===== src/rtl/tick_period_meter_pkg.sv =====
// Shared definitions for the tick period meter: FSM state encoding and default widths.
package tick_period_meter_pkg;

  typedef enum logic [1:0] {
    ST_IDLE      = 2'd0,
    ST_MEASURE   = 2'd1,
    ST_TIMED_OUT = 2'd2
  } tm_state_t;

  localparam int DEFAULT_N           = 17;
  localparam int DEFAULT_SYNC_STAGES = 2;

endpackage


===== src/rtl/tick_period_meter_sync.sv =====
// Synchroniser chain for an asynchronous tick plus a single-cycle rising-edge detector.
module sync_rise_detect
  import tick_period_meter_pkg::*;
#(
  parameter int SYNC_STAGES = DEFAULT_SYNC_STAGES
) (
  input  logic clock,
  input  logic reset,
  input  logic tick_in,
  output logic rise
);

  logic [SYNC_STAGES-1:0] sync_reg;
  logic                   prev_reg;
  logic                   sync_out;

  assign sync_out = sync_reg[SYNC_STAGES-1];

  always_ff @(posedge clock or negedge reset) begin
    if (!reset) begin
      sync_reg <= '0;
      prev_reg <= 1'b0;
    end else begin
      sync_reg <= {sync_reg[SYNC_STAGES-2:0], tick_in};
      prev_reg <= sync_out;
    end
  end

  // prev starts at 0, so a tick already high when reset releases yields one rise.
  assign rise = sync_out & ~prev_reg;

endmodule


===== src/rtl/tick_period_meter.sv =====
// Measures clock cycles between rising edges of an asynchronous tick and flags missing ticks.
// Optional period_min/period_max tracking is built when PERIOD_MINMAX_EN is defined.
module tick_period_meter
  import tick_period_meter_pkg::*;
#(
  parameter int N           = DEFAULT_N,
  parameter int SYNC_STAGES = DEFAULT_SYNC_STAGES,
  parameter int TIMEOUT     = (2 ** N) - 1
) (
  input  logic         clock,
  input  logic         reset,
  input  logic         tick_in,
  input  logic         clear,
  output logic [N-1:0] period,
  output logic         period_valid,
  output logic         timeout
`ifdef PERIOD_MINMAX_EN
  ,
  output logic [N-1:0] period_min,
  output logic [N-1:0] period_max
`endif
);

  localparam logic [N-1:0] TIMEOUT_CNT = N'(TIMEOUT);
  localparam logic [N-1:0] ONE         = N'(1);

  tm_state_t    state_reg, state_next;
  logic [N-1:0] cnt_reg, cnt_next;
  logic [N-1:0] period_reg, period_next;
  logic         valid_reg, valid_next;
  logic         timeout_reg, timeout_next;
  logic         rise;

  sync_rise_detect #(
    .SYNC_STAGES(SYNC_STAGES)
  ) u_sync (
    .clock  (clock),
    .reset  (reset),
    .tick_in(tick_in),
    .rise   (rise)
  );

  always_ff @(posedge clock or negedge reset) begin
    if (!reset) begin
      state_reg   <= ST_IDLE;
      cnt_reg     <= '0;
      period_reg  <= '0;
      valid_reg   <= 1'b0;
      timeout_reg <= 1'b0;
    end else begin
      state_reg   <= state_next;
      cnt_reg     <= cnt_next;
      period_reg  <= period_next;
      valid_reg   <= valid_next;
      timeout_reg <= timeout_next;
    end
  end

  // A rise coinciding with cnt==TIMEOUT keeps the FSM measuring.
  always_comb begin
    state_next = state_reg;
    if (clear) begin
      state_next = ST_IDLE;
    end else begin
      case (state_reg)
        ST_IDLE:      if (rise) state_next = ST_MEASURE;
        ST_MEASURE:   if (!rise && cnt_reg == TIMEOUT_CNT) state_next = ST_TIMED_OUT;
        ST_TIMED_OUT: if (rise) state_next = ST_MEASURE;
        default:      state_next = ST_IDLE;
      endcase
    end
  end

  // Counter stops at TIMEOUT on leaving MEASURE, so it can never wrap.
  always_comb begin
    cnt_next     = cnt_reg;
    period_next  = period_reg;
    valid_next   = 1'b0;
    timeout_next = timeout_reg;
    if (clear) begin
      cnt_next     = '0;
      period_next  = '0;
      timeout_next = 1'b0;
    end else begin
      case (state_reg)
        ST_IDLE: begin
          cnt_next = rise ? ONE : '0;
        end
        ST_MEASURE: begin
          if (rise) begin
            period_next = cnt_reg;
            valid_next  = 1'b1;
            cnt_next    = ONE;
          end else if (cnt_reg == TIMEOUT_CNT) begin
            timeout_next = 1'b1;
          end else begin
            cnt_next = cnt_reg + ONE;
          end
        end
        ST_TIMED_OUT: begin
          if (rise) cnt_next = ONE;
        end
        default: begin
          cnt_next = '0;
        end
      endcase
    end
  end

  assign period       = period_reg;
  assign period_valid = valid_reg;
  assign timeout      = timeout_reg;

`ifdef PERIOD_MINMAX_EN
  logic [N-1:0] min_reg, min_next;
  logic [N-1:0] max_reg, max_next;

  always_comb begin
    min_next = min_reg;
    max_next = max_reg;
    if (clear) begin
      min_next = {N{1'b1}};
      max_next = '0;
    end else if (valid_next) begin
      if (period_next < min_reg) min_next = period_next;
      if (period_next > max_reg) max_next = period_next;
    end
  end

  always_ff @(posedge clock or negedge reset) begin
    if (!reset) begin
      min_reg <= {N{1'b1}};
      max_reg <= '0;
    end else begin
      min_reg <= min_next;
      max_reg <= max_next;
    end
  end

  assign period_min = min_reg;
  assign period_max = max_reg;
`endif

endmodule


===== config.mk =====
export PLATFORM = asap7
export DESIGN_NAME = tick_period_meter
export DESIGN_NICKNAME = d
export VERILOG_FILES = /design/src/rtl/tick_period_meter_pkg.sv /design/src/rtl/tick_period_meter_sync.sv /design/src/rtl/tick_period_meter.sv
export SDC_FILE = /design/constraint.sdc
export NUM_CORES = 1
export LEC_CHECK = 0
export CAP_MARGIN = 40
export CORE_MARGIN = 0.5
export CORE_UTILIZATION = 62
export CORNER = TC
export DETAILED_ROUTE_END_ITERATION = 6
export DONT_BUFFER_PORTS = 1
export PLACE_DENSITY = 0.8
export SETUP_SLACK_MARGIN = 5.0
export SYNTH_ARGS = -nofsm -noshare
export SYNTH_HDL_FRONTEND = slang
export SYNTH_SLANG_ARGS = --single-unit

===== constraint.sdc =====
# times in ps, capacitances in fF
create_clock -name clock -period 420 [get_ports clock]
set_input_delay 84 -clock clock [delete_from_list [all_inputs] [get_ports clock]]
set_output_delay 84 -clock clock [all_outputs]
set_load 2 [all_outputs]

==> results of run 1 <==
## synth_stat cells, types with 5 or more instances
cell                     instances
AND2x2_ASAP7_75t_R               7
AND3x1_ASAP7_75t_R               6
AO21x1_ASAP7_75t_R               6
BUFx2_ASAP7_75t_R                9
DFFASRHQNx1_ASAP7_75t_R         41
INVx1_ASAP7_75t_R               40
NOR2x1_ASAP7_75t_R              11
OA211x2_ASAP7_75t_R              6
OAI21x1_ASAP7_75t_R              6
OAI22x1_ASAP7_75t_R             18
OR2x2_ASAP7_75t_R                5
OR3x1_ASAP7_75t_R                6
OR4x2_ASAP7_75t_R                5
## power by group through the flow
stage | sequential, mW | combinational [mW] | clock, mW
2_1_floorplan | 0.0693 | 0.0115 | 0
3_3_place_gp | 0.0704 | 0.0101 | 0
3_5_place_dp | 0.0705 | 0.0101 | 0
4_1_cts | 0.0680 | 0.0115 | 0.0595
5_1_grt | 0.0680 | 0.0136 | 0.0626
6_report | 0.0680 | 0.0127 | 0.0587
## worst paths after layout
path | from | endpoint | cells past startpoint
worst max register to register | cnt_reg[0] | cnt_reg[13] | 6
min in group asynchronous | reset | state_reg[0] | 1
worst min-delay path | tick_in | u_sync.sync_reg[0] | 0
worst max-delay path | cnt_reg[0] | cnt_reg[13] | 6
max in group asynchronous | reset | cnt_reg[6] | 1
worst min register to register | u_sync.sync_reg[0] | u_sync.sync_reg[1] | 1
## per-layer routing
metal  routed length, microns  vias to the layer above
M2                        167                     1062
M6                          0                        0
M4                         38                       15
M1                          -                      707
M7                          0                        -
M3                        244                       98
M5                         12                        0
## final cells by class
class / count / area share (%)
timing repair buffer: 2 / 0.437
clock buffer: 6 / 1.71
tie: 41 / 5.38
tap: 50 / 4.37
multi-input combinational: 106 / 35.7
inverter: 41 / 5.60
sequential: 41 / 46.6
clock inverter: 1 / 0.219
## what timing repair did
item / in CTS / in global routing
endpoints found under the hold margin: 24 / 17
hold buffers: 1 / 1
gates resized for setup: 0 / 0
setup buffers: 0 / 0
## stage by stage
| stage | utilization (%) | area, sq um | std cells | hold slack [ps] |
|---|---|---|---|---|
| after floorplan | - | 31.9 | 239 | 46.6 |
| after global placement | 69.8 | 32.5 | 279 | 47.4 |
| after detailed placement | 69.8 | 32.5 | 279 | 48.1 |
| after CTS | 71.3 | 33.3 | 287 | 1.18 |
| after global routing | 71.4 | 33.3 | 288 | 1.05 |
| final | 71.4 | 33.3 | 288 | 7.23 |
## cell families (layout without fill, tap and decap cells)
group	Yosys count	in the layout
other cells	1	41
simple gates	57	57
compound gates	49	49
buf+inv	51	50
flops	41	41
==> results.json, run 1 <==
{
  "timing.final.crit_period_ps": 357,
  "most-common-layout-cells": "DFFASRHQNx1_ASAP7_75t_R (41), TIEHIx1_ASAP7_75t_R (41), INVx1_ASAP7_75t_R (40)",
  "detail-route-antenna-nets": 0,
  "post_synth_instance_area_sq_um": 30.1,
  "globalRoutem4Util_pct": 2.69,
  "synth_compound_gate_area_share_pct": 20.8,
  "max-cap-violations": 0,
  "path_delay_family": "simple AND/OR/NAND/NOR gates",
  "share_of_flip_flops_with_an_asynchronous_set_or_reset_after_synthesis_pct": 100,
  "synth_area_leaders": "DFFASRHQNx1_ASAP7_75t_R (52%), OAI22x1_ASAP7_75t_R (8.7%), INVx1_ASAP7_75t_R (5.8%)",
  "place_ws_ps": 68.2,
  "post_synth_fa_ha_maj_area_fraction_pct": 0,
  "netlist.area_leader.share_pct": 51.6,
  "global_route.peak_usage_layer": "M2",
  "rows": 25,
  "clock_sink_count": 41,
  "synth_comb_area_leader": "compound AO/OA/AOI/OAI gates",
  "report.final.setup_viol": 0,
  "synth_xor_xnor_area_share_pct": 0,
  "timing_hold_violations_final": 0,
  "max_slew.worst_pin.slew_ps": 190,
  "detailroute.via_count": 1882,
  "viasPerCell": 6.53,
  "die_area_sq_um": 63.5,
  "maxSlewViolCount": 0,
  "globalRoute.totalOverflow": 0,
  "synth_seq_cells": 41,
  "unrepaired_setup_endpoints_after_global_routing": "no",
  "tritoncts": "built",
  "combPwrFrac_pct": 9.1,
  "drt-wirelength-per-cell_microns": 1.61,
  "port_buffers": 0,
  "totalWireLength_microns": 463,
  "crit_path_start_kind": "register",
  "power_density_nw_per_um2": 4180,
  "nNetsFinal": 242,
  "period_share_pct": 84.9,
  "drt_pass1_iterations": 3,
  "diodes": 0,
  "layout_setup_ws_ps": 63.3,
  "critPathMaxFanout": 9,
  "timing.max_slew.rel_slack_pct": 40.7,
  "globalplace.congestion": 0.512,
  "cts.htree.levels": 2,
  "globalRoutem2Util_pct": 24.0,
  "cp-end-kind": "register",
  "fin_tns_setup_ps": 0,
  "synthCells": 199,
  "vdd_drop_max_v": 0.00106,
  "yosysWarnings": 1,
  "regToRegSetupSlack_ps": 63,
  "fillers": 241,
  "first_iter_violations": 20,
  "final_layout_size_suffix_gt1_share_pct": 19.7,
  "design.core.area_sq_um": 46.7,
  "p_leak_nw": 20.3,
  "critical_path_class": "reg -> reg",
  "worstPathCellList": "OR4x1 -> OR3x2 -> OR4x2 -> AND2x4 -> INVx6 -> AO221x2",
  "synth.yosys.seq_area_share_pct": 51.6,
  "maximum_number_of_pins_on_one_net_before_global_route_repair": 25,
  "cpMaxStageDelayCell": "DFFASRHQNx1_ASAP7_75t_R",
  "ff_latch_area_sq_um": 15.5,
  "ys_types": 32,
  "report.power.total_mw": 0.139,
  "avgSynthCellArea_sq_um": 0.151,
  "yosys.area.top_type": "DFFASRHQNx1_ASAP7_75t_R",
  "clock-skew-final_ps": 6.09,
  "syn_to_final_growth_pct": 10.6,
  "critPathBufInv": 1,
  "remaining_drc_errors": 0,
  "grt_util_all_layers_pct": 10.4,
  "grt_pass1_wl_microns": 789,
  "min-delay-path-class": "in -> reg",
  "m3_capacity_usage_during_global_routing_pct": 21.0,
  "top_level_ports": 23,
  "clkTransAtPathRegs_ps": 35,
  "initial_core_util_pct": 64.6,
  "cts_buffer_depth": 2,
  "floorplan.die.height_microns": 7.97,
  "floorplan.die.width_microns": 7.97,
  "switching_part_of_the_total_power_pct": 33.9,
  "cp_data_arrival_time_ps": 394,
  "clock_group_share_of_total_power_pct": 42.1,
  "dpl.hpwl_microns": 328,
  "peak_per_stage_delay_on_the_critical_path_ps": 87,
  "synth_flop_cell": "DFFASRHQNx1_ASAP7_75t_R",
  "switchingPower_mw": 0.0473,
  "fmax_mhz": 2800,
  "sequential_group_share_of_total_power_pct": 48.8,
  "cts_inserted_buffers": 5,
  "worst_skew_pair.late_latency_ps": 54,
  "required_ps": 457,
  "grt_pass1_vias": 1725,
  "multi_input_comb_area_sq_um": 11.9,
  "synthSimpleGateAreaFrac_pct": 18.7,
  "ctsRootBufferMaster": "BUFx2_ASAP7_75t_R",
  "run_status": "completed",
  "design_internal_power_mw": 0.0920
}
Power figures use the tool's default switching activity.
==> run 2: changes to the inputs <==
Settings changed: ABC_AREA set to 1.
Clock period 420 ps to 350 ps, I/O delays scaled along.
==> run 2 against run 1 <==
Effect of this change:
- die area grew 5.1%
- count of clock-buffer cells in the layout grew 1
- sequential share of layout area shrank 2.7 points
- cell count grew 8.7%
- synthesized cell count grew 9.0%
- global-route usage shrank 0.54 points
- total power grew 18%
- maximum frequency grew 17%
- critical path type unchanged
- largest cell class unchanged
- largest power group unchanged
- highest routed layer unchanged
==> results.json, run 2 <==
{
  "hold-path-endpoint": "cnt_reg[15]",
  "port_buffers": 0,
  "synth_area_leaders": "DFFASRHQNx1_ASAP7_75t_R (49%), AO32x1_ASAP7_75t_R (6.6%), NAND2x1_ASAP7_75t_R (6.0%)",
  "clock-skew-final_ps": 5.37,
  "cts.htree.levels": 2,
  "first_iter_violations": 34,
  "synth_flop_cell": "DFFASRHQNx1_ASAP7_75t_R",
  "clkTransAtPathRegs_ps": 35,
  "routed.top_layer": "M5",
  "design.core.area_sq_um": 50.0,
  "run_status": "completed",
  "timing_hold_violations_final": 0,
  "hold_path_startpoint": "clear",
  "top_level_ports": 23,
  "rr_worst_depth": 8,
  "floorplan.die.height_microns": 8.17,
  "floorplan.die.width_microns": 8.17,
  "most-common-layout-cells": "INVx1_ASAP7_75t_R (42), DFFASRHQNx1_ASAP7_75t_R (41), TIEHIx1_ASAP7_75t_R (41)",
  "maxSlewViolCount": 0,
  "diodes": 0,
  "worst_skew_pair.late_latency_ps": 52,
  "wl_m2_microns": 183,
  "ys_top_cells_by_count": "INVx1_ASAP7_75t_R (42), DFFASRHQNx1_ASAP7_75t_R (41), NAND2x1_ASAP7_75t_R (22)",
  "globalRoute.totalOverflow": 0,
  "p_leak_nw": 20.8,
  "max-cap-violations": 0,
  "dr_wl_m4_microns": 47,
  "final_layout_size_suffix_gt1_share_pct": 14.6,
  "r2r_start": "cnt_reg[1]",
  "totalWireLength_microns": 494,
  "globalplace.congestion": 0.499,
  "critical_path_class": "reg -> reg",
  "timing.max_slew.rel_slack_pct": 45.6,
  "yosysMostFrequentCell": "INVx1_ASAP7_75t_R",
  "detailroute.wirelength.m3_microns": 247,
  "fin_worst_hold_slack_ps": 5.48,
  "share_of_flip_flops_with_an_asynchronous_set_or_reset_after_synthesis_pct": 100,
  "dpl.hpwl_microns": 358,
  "cts_inserted_buffers": 5,
  "nNetsFinal": 265,
  "synth.yosys.seq_area_share_pct": 48.7,
  "unrepaired_setup_endpoints_after_global_routing": "no",
  "synthCells": 217,
  "fin_tns_setup_ps": 0,
  "fmax_mhz": 3270,
  "final_cell_count_no_fill": 313,
  "yosys.area.top_type": "DFFASRHQNx1_ASAP7_75t_R",
  "rows": 26,
  "avgSynthCellArea_sq_um": 0.147,
  "period_share_pct": 87.4,
  "netlist.area_leader.share_pct": 48.7,
  "drt_pass1_iterations": 4,
  "max_slew.worst_pin.slew_ps": 174,
  "drt-wirelength-per-cell_microns": 1.58,
  "power_density_nw_per_um2": 4660,
  "yosysWarnings": 1,
  "regToRegSetupSlack_ps": 44,
  "vdd_drop_max_v": 0.00129,
  "grt_util_all_layers_pct": 9.81,
  "timing.final.crit_period_ps": 306,
  "cts_buffer_depth": 2,
  "cp_data_arrival_time_ps": 352,
  "remaining_drc_errors": 0,
  "dp.cells": 304,
  "syn_to_final_growth_pct": 11.0,
  "report.final.setup_viol": 0,
  "post_synth_instance_area_sq_um": 31.9,
  "layout.core_utilization_pct": 70.8,
  "initial_core_util_pct": 63.8,
  "synth_seq_cells": 41,
  "ys_types": 24,
  "clock_sink_count": 41,
  "die_area_sq_um": 66.8,
  "layout_commonest_cell": "INVx1_ASAP7_75t_R",
  "r2r_end": "cnt_reg[12]",
  "grt_pass1_vias": 1805,
  "maximum_number_of_pins_on_one_net_before_global_route_repair": 42,
  "critPathMaxFanout": 15,
  "fillers": 285,
  "min_path_cells": 1,
  "crit_path_start_kind": "register",
  "required_ps": 396,
  "tritoncts": "built",
  "grt_pass1_wl_microns": 827,
  "detail-route-antenna-nets": 0,
  "viasPerCell": 6.47,
  "min-delay-path-class": "in -> reg",
  "cp-end-kind": "register",
  "ctsRootBufferMaster": "BUFx2_ASAP7_75t_R",
  "detailroute.via_count": 2026
}
-- run 2: routing by layer --
layer | up-vias | track usage (%)
M7 | - | 0
M6 | 0 | 0
M5 | 0 | 2.93
M4 | 20 | 2.49
M3 | 116 | 20.0
M2 | 1142 | 22.8
M1 | 748 | -
-- run 2: where the power goes --
part           total, mW  internal (mW)  switching, mW  leakage [nW]
sequential        0.0801         0.0788        0.00128          5.90
combinational     0.0168        0.00363         0.0132          14.3
clock             0.0681         0.0270         0.0411         0.648
-- run 2: layout make-up --
cell class                 count  area, sq um  share of cell area (%)
sequential                    41         15.5                    43.9
multi-input combinational    120         13.4                    37.7
inverter                      45         2.01                    5.68
tie                           41         1.79                    5.06
tap                           52         1.52                    4.28
clock buffer                   7        0.612                    1.73
timing repair buffer           7        0.583                    1.65
-- run 2: critical path, stage by stage, from the launching register on --
cell                     delay [ps]
DFFASRHQNx1_ASAP7_75t_R          85
NOR2x2_ASAP7_75t_R               28
NAND2x2_ASAP7_75t_R              27
NOR2x2_ASAP7_75t_R               31
NAND2x2_ASAP7_75t_R              25
NOR2x2_ASAP7_75t_R               19
AOI21x1_ASAP7_75t_R              16
BUFx3_ASAP7_75t_R                42
OAI22x1_ASAP7_75t_R              21
-- run 2: how the worst max path moves through the flow --
| stage | start | end | slack (ps) | depth (start not counted) |
|---|---|---|---|---|
| final | cnt_reg[1] | cnt_reg[12] | 44 | 8 |
| after global routing | cnt_reg[1] | cnt_reg[7] | 35 | 8 |
| after CTS | cnt_reg[1] | cnt_reg[7] | 45 | 8 |
| after detailed placement | cnt_reg[1] | cnt_reg[7] | 53 | 8 |
| after global placement | cnt_reg[1] | cnt_reg[1] | 58 | 8 |
| after floorplan | cnt_reg[1] | cnt_reg[10] | 64 | 8 |
-- run 2: logic make-up (layout without fill, tap and decap cells) --
group	Yosys count	in the layout	share of synthesized area [%]
buffers and inverters	55	59	9.28
XOR/XNOR	7	7	3.52
other	1	41	0.137
AO/OA/AOI/OAI	54	54	20.2
AND/OR/NAND/NOR	59	59	18.2
flip-flops	41	41	48.7
-- run 2: timing repair --
action                                 4_1_cts  5_1_grt
setup buffers                                0        0
hold buffers                                 2        0
gates resized for setup                      0        0
endpoints found under the hold margin       42        0
-- run 2: through the flow --
| step | setup WS (ps) | area, sq um | power [mW] |
|---|---|---|---|
| 6_report | 44.1 | 35.4 | 0.165 |
| 5_1_grt | 34.9 | 35.4 | 0.170 |
| 3_3_place_gp | 57.8 | 34.7 | 0.0966 |
| 2_1_floorplan | 64.2 | 33.7 | 0.0955 |
| 4_1_cts | 44.8 | 35.4 | 0.165 |
| 3_5_place_dp | 53.4 | 34.7 | 0.0967 |
